File: src/rtl/datapath_fwd.sv
`default_nettype none
// ============================================================================
// Module      : datapath_fwd
// Description : Three-stage ID/EXE/WB integer datapath with EXE and WB operand
//               forwarding, so dependent instructions issue back-to-back.
// Revision    : 1.0 - initial release
// ============================================================================
module datapath_fwd #(
    parameter int DSIZE = 32,
    parameter int ASIZE = 5
) (
    input  logic             clk,
    input  logic             rst,
    input  logic [31:0]      inst,
    input  logic             inst_valid,
    input  logic             en,
    output logic [DSIZE-1:0] aluout2,
    output logic [ASIZE-1:0] waddr2,
    output logic             out_valid,
    output logic [1:0]       fwd_hit
);

    localparam int c_DEPTH = 2 ** ASIZE;

    localparam logic [2:0] c_OP_ADD = 3'd0;
    localparam logic [2:0] c_OP_SUB = 3'd1;
    localparam logic [2:0] c_OP_AND = 3'd2;
    localparam logic [2:0] c_OP_OR  = 3'd3;
    localparam logic [2:0] c_OP_XOR = 3'd4;
    localparam logic [2:0] c_OP_SLT = 3'd5;
    localparam logic [2:0] c_OP_SLL = 3'd6;

    logic [DSIZE-1:0] r_regs [c_DEPTH];

    logic             r_ex_valid;
    logic [2:0]       r_ex_op;
    logic [DSIZE-1:0] r_ex_a;
    logic [DSIZE-1:0] r_ex_b;
    logic [ASIZE-1:0] r_ex_dest;

    logic             r_wb_valid;
    logic [DSIZE-1:0] r_wb_data;
    logic [ASIZE-1:0] r_wb_dest;

    logic [5:0]       w_opcode;
    logic [ASIZE-1:0] w_rs;
    logic [ASIZE-1:0] w_rt;
    logic [ASIZE-1:0] w_rd;
    logic [DSIZE-1:0] w_imm;
    logic [2:0]       w_aluop;
    logic             w_alusrc;
    logic             w_wen;
    logic [ASIZE-1:0] w_dest;
    logic             w_a_ex, w_a_wb, w_b_ex, w_b_wb;
    logic [DSIZE-1:0] w_rs_data;
    logic [DSIZE-1:0] w_rt_data;
    logic [DSIZE-1:0] w_opb;
    logic [DSIZE-1:0] w_alu_out;

    // ---------------------------------------------------------------- ID stage
    assign w_opcode = inst[31:26];
    assign w_rs     = inst[21 +: ASIZE];
    assign w_rt     = inst[16 +: ASIZE];
    assign w_rd     = inst[11 +: ASIZE];
    assign w_imm    = {{(DSIZE-16){inst[15]}}, inst[15:0]};
    assign w_aluop  = w_opcode[2:0];
    assign w_alusrc = w_opcode[5];
    assign w_wen    = inst_valid & (w_opcode[4:3] != 2'b11);
    assign w_dest   = w_alusrc ? w_rt : w_rd;

    // EXE-stage valid already folds in wen, so non-writing instructions never forward
    assign w_a_ex = r_ex_valid && (r_ex_dest == w_rs) && (w_rs != '0);
    assign w_a_wb = r_wb_valid && (r_wb_dest == w_rs) && (w_rs != '0);
    assign w_b_ex = r_ex_valid && (r_ex_dest == w_rt) && (w_rt != '0);
    assign w_b_wb = r_wb_valid && (r_wb_dest == w_rt) && (w_rt != '0);

    assign w_rs_data = (w_rs == '0) ? '0 :
                       w_a_ex       ? w_alu_out :
                       w_a_wb       ? r_wb_data : r_regs[w_rs];
    assign w_rt_data = (w_rt == '0) ? '0 :
                       w_b_ex       ? w_alu_out :
                       w_b_wb       ? r_wb_data : r_regs[w_rt];
    assign w_opb     = w_alusrc ? w_imm : w_rt_data;

    // Source B only counts as forwarded when rt data, not the immediate, is the operand
    assign fwd_hit = {inst_valid & ~w_alusrc & (w_b_ex | w_b_wb),
                      inst_valid & (w_a_ex | w_a_wb)};

    // --------------------------------------------------------------- EXE stage
    always_comb begin
        w_alu_out = '0;
        case (r_ex_op)
            c_OP_ADD: w_alu_out = r_ex_a + r_ex_b;
            c_OP_SUB: w_alu_out = r_ex_a - r_ex_b;
            c_OP_AND: w_alu_out = r_ex_a & r_ex_b;
            c_OP_OR:  w_alu_out = r_ex_a | r_ex_b;
            c_OP_XOR: w_alu_out = r_ex_a ^ r_ex_b;
            c_OP_SLT: w_alu_out = {{(DSIZE-1){1'b0}}, ($signed(r_ex_a) < $signed(r_ex_b))};
            c_OP_SLL: w_alu_out = r_ex_a << r_ex_b[4:0];
            default:  w_alu_out = r_ex_a >> r_ex_b[4:0];
        endcase
    end

    // ------------------------------------------------- pipeline and register file
    always_ff @(posedge clk) begin
        if (rst) begin
            r_ex_valid <= 1'b0;
            r_ex_op    <= '0;
            r_ex_a     <= '0;
            r_ex_b     <= '0;
            r_ex_dest  <= '0;
            r_wb_valid <= 1'b0;
            r_wb_data  <= '0;
            r_wb_dest  <= '0;
            for (int i = 0; i < c_DEPTH; i++) begin
                r_regs[i] <= '0;
            end
        end else if (en) begin
            r_ex_valid <= w_wen;
            r_ex_op    <= w_aluop;
            r_ex_a     <= w_rs_data;
            r_ex_b     <= w_opb;
            r_ex_dest  <= w_dest;
            r_wb_valid <= r_ex_valid;
            r_wb_data  <= w_alu_out;
            r_wb_dest  <= r_ex_dest;
            if (r_wb_valid && (r_wb_dest != '0)) begin
                r_regs[r_wb_dest] <= r_wb_data;
            end
        end
    end

    assign aluout2   = r_wb_data;
    assign waddr2    = r_wb_dest;
    assign out_valid = r_wb_valid;

endmodule
`default_nettype wire

File: config.mk
export PLATFORM = ihp-sg13g2
export DESIGN_NAME = datapath_fwd
export DESIGN_NICKNAME = d
export VERILOG_FILES = /design/src/rtl/datapath_fwd.sv
export SDC_FILE = /design/constraint.sdc
export NUM_CORES = 2
export LEC_CHECK = 0
export BUFFER_PORTS_ARGS = -buffer_cell sg13g2_buf_2
export CAP_MARGIN = 5
export CORE_AREA = 20 20 629 632
export DETAILED_ROUTE_END_ITERATION = 8
export DIE_AREA = 0 0 649 652
export HOLD_SLACK_MARGIN = 0.12
export PLACE_DENSITY = 0.59
export SKIP_CTS_REPAIR_TIMING = 1
export SLEW_MARGIN = 10
export SYNTH_ARGS = -nofsm -noshare
export SYNTH_HDL_FRONTEND = slang
export SYNTH_SLANG_ARGS = --single-unit
File: constraint.sdc
create_clock -name clk -period 2.2 [get_ports clk]
set_input_delay 0.22 -clock clk [delete_from_list [all_inputs] [get_ports clk]]
set_output_delay 0.22 -clock clk [all_outputs]
set_load 0.02 [all_outputs]
==> impl_metrics.yaml <==
yosys:
  ys_seq_area_frac: 0.4187
  synth_area_um2: 129100
  synthTopCellsByCount: "nand2_1 (2,239), o21ai_1 (1,323), dfrbpq_1 (1,103)"
  ys_seq_elements: 1103
  synth_cells: 7767
  synthDominantCellAreaShare: 0.4187
  synth_area_leader_cell: "dfrbpq_1"
  synth_area_per_cell_um2: 16.62
  synth_area_leaders: "dfrbpq_1 (42%), mux4_1 (18%), nand2_1 (13%)"
  post-synth-top-count-cell: "nand2_1"
  synth_ff_type: "dfrbpq_1"
  ys_warn_count: 1
  synth_cell_types: 39
timing:
  max-slew-margin-rel: 0.6562
  setup_ws_ps: -155.9
  min_period_ps: 2356
  period_share: 1.071
  maxSlewViolCount: 0
  hold_viol: 0
  timing.hold.ws_ps: 302.2
  rsz0062_at_grt: "true"
  worst_pin_slew_ps: 862.1
  drv_fanout: 1
  finalSetupViolCount: 41
  fin_skew_ps: 54.48
  fmax_mhz: 424.5
  tns_ps: -2716
finish:
  drive_gt1_frac: 0.09566
  fin_cells: 9859
  area_growth_pct: 20.78
  num-nets-final: 9885
  fill_cells: 22353
place:
  port_buffers: 75
  preCtsSetupSlack_ps: -262.4
  place.gp.congestion: 0.5680
  place_inst: 9544
  hpwl_um: 281700
critical_path:
  cp-start-kind: "flop"
  reg2reg_slack_ps: -160
  path_class: "flop to flop"
  required_ps: 2470
  cp_slowest_stage_delay_ps: 230
  cp_slowest_cell: "a221oi_1"
  cp_max_fo: 4
  end_kind: "flop"
  arrival_ps: 2630
  crit_top_cell: "a221oi_1"
  path_buf_inv: 4
  worstPathCellList: "buf_1, buf_2, and2_1, a221oi_1, a221oi_1, buf_2, and3_2, a21oi_2, a221oi_1, a221oi_1, buf_2, or3_1, a221oi_1, nor2_2, a221oi_1"
  critical_path.top_delay_family: "compound AO/OA/AOI/OAI gates"
grt:
  groute.usage.overall: 0.1045
  grt_max_degree: 17
  antenna_found_initial: 4
  gr-total-overflow: 0
  grt_pass1_wl_um: 509900
  grt_pass1_vias: 62509
floorplan:
  tapCellCount: 0
  coreArea_um2: 370400
  initial_core_util: 0.3484
  io_pins: 76
  die_area_um2: 423100
  num_rows: 161
  fp.dieH_um: 652
  fp.dieW_um: 649
detailed_routing:
  drt_first_pass_iters: 5
  num_vias: 64340
  ant_nets: 0
  wl_metal4_um: 18000
  via_per_inst: 6.526
  drtIter0Drc: 4401
  wl_per_cell_um: 36.25
  wl_metal3_um: 163200
  drt-total-wl_um: 357400
  drc_errors: 0
  metal2Wirelength_um: 175000
job:
  max_cap_violations: 0
power_and_ir_drop:
  power_mw: 52.26
  ir_drop_v: 0.02887
  leakagePower_nw: 14270
  powerDensity_nw_per_um2: 335.3
cts:
  cts_root_buf: "buf_16"
  cts_made_buffers: 187
  cts_max_path_buffers: 4
  cts_sinks: 1103
  h-tree-depth: 5
  clkLatencyLatePin_ps: 470
  cts_tree: "built"
  clk_pin_slew_worst_paths_ps: 30
run_status:
  status: "finished, violations left"
  violations: "fanout limit, setup timing"
min_path:
  hp-class: "flop to flop"
-- layout by cell type, fill, tap and decap left out, drive strengths merged, types with 51 or more instances in the layout --
cell type	synthesis	final
a22oi	104	104
buf	1000	1953
o21ai	1323	1323
nor3	87	87
dfrbpq	1103	1103
nand2b	105	105
inv	102	103
mux2	183	183
a21oi	229	229
nand2	2239	2239
nor2	229	229
tiehi	1	1103
mux4	597	597
and2	51	51
nor2b	72	72
a221oi	97	97
-- worst paths after layout --
kind            startpoint            end  depth (start not counted)
max              r_ex_b[6]     r_ex_b[30]                         15
min          r_regs[24][6]  r_regs[24][6]                          2
max reg2reg      r_ex_b[6]     r_ex_b[30]                         15
min reg2reg  r_regs[24][6]  r_regs[24][6]                          2
-- sequential cells by signal, summed over array words and instances (netlist names) --
| register | count |
|---|---|
| r_ex_op | 3 |
| r_ex_b | 32 |
| out_valid | 1 |
| waddr2 | 5 |
| r_ex_valid | 1 |
| r_ex_a | 32 |
| r_regs | 992 |
| r_ex_dest | 5 |
| aluout2 | 32 |
-- per-layer routing --
metal | vias up | share of wire | GRT usage
Metal1 | 31557 | - | -
Metal2 | 30383 | 0.49 | 0.2445
Metal3 | 2339 | 0.46 | 0.1744
Metal4 | 61 | 0.050 | 0.004803
Metal5 | - | 0.0034 | 0.0008053
-- logic make-up (layout without fill, tap and decap cells) --
family,Yosys count,count (layout),synth area share
xor+xnor,83,83,0.009336
buf+inv,1102,2091,0.06594
other cells,1,1104,0.00005624
flops,1103,1103,0.4187
simple gates,2917,2917,0.1724
compound gates,1781,1781,0.1316
mux,780,780,0.2020
-- metrics by stage --
stage               utilization  area [um2]
floorplan                     -      137100
global placement         0.3916      145000
detailed placement       0.3916      145000
CTS                      0.4157      154000
global route             0.4208      155900
finish                   0.4208      155900
-- power breakdown --
part / switching [mW] / total (mW) / internal, mW
clock: 6.72 / 19.8 / 13.0
sequential: 0.186 / 27.5 / 27.3
combinational: 2.63 / 4.99 / 2.36
-- worst reg2reg max path, stage by stage, from the launching register on --
cell and delay [ps]:
dfrbpq_1 190, buf_1 80, buf_2 100, and2_1 90, a221oi_1 60, a221oi_1 210
buf_2 140, and3_2 160, a21oi_2 80, a221oi_1 230, a221oi_1 120, buf_2 120
or3_1 130, a221oi_1 210, nor2_2 70, a221oi_1 160
-- cell type report --
type | instances | area, um2 | share of cell area
Clock inverter | 1 | 5.443 | 0.00003492
Clock buffer | 197 | 8936 | 0.05733
Antenna cell | 1 | 5.443 | 0.00003492
Sequential cell | 1103 | 54060 | 0.3468
Multi-Input combinational cell | 5561 | 66840 | 0.4289
Timing Repair Buffer | 1791 | 17450 | 0.1120
Tie cell | 1103 | 8005 | 0.05136
Inverter | 102 | 560.7 | 0.003597
Power figures use the tool's default switching activity.
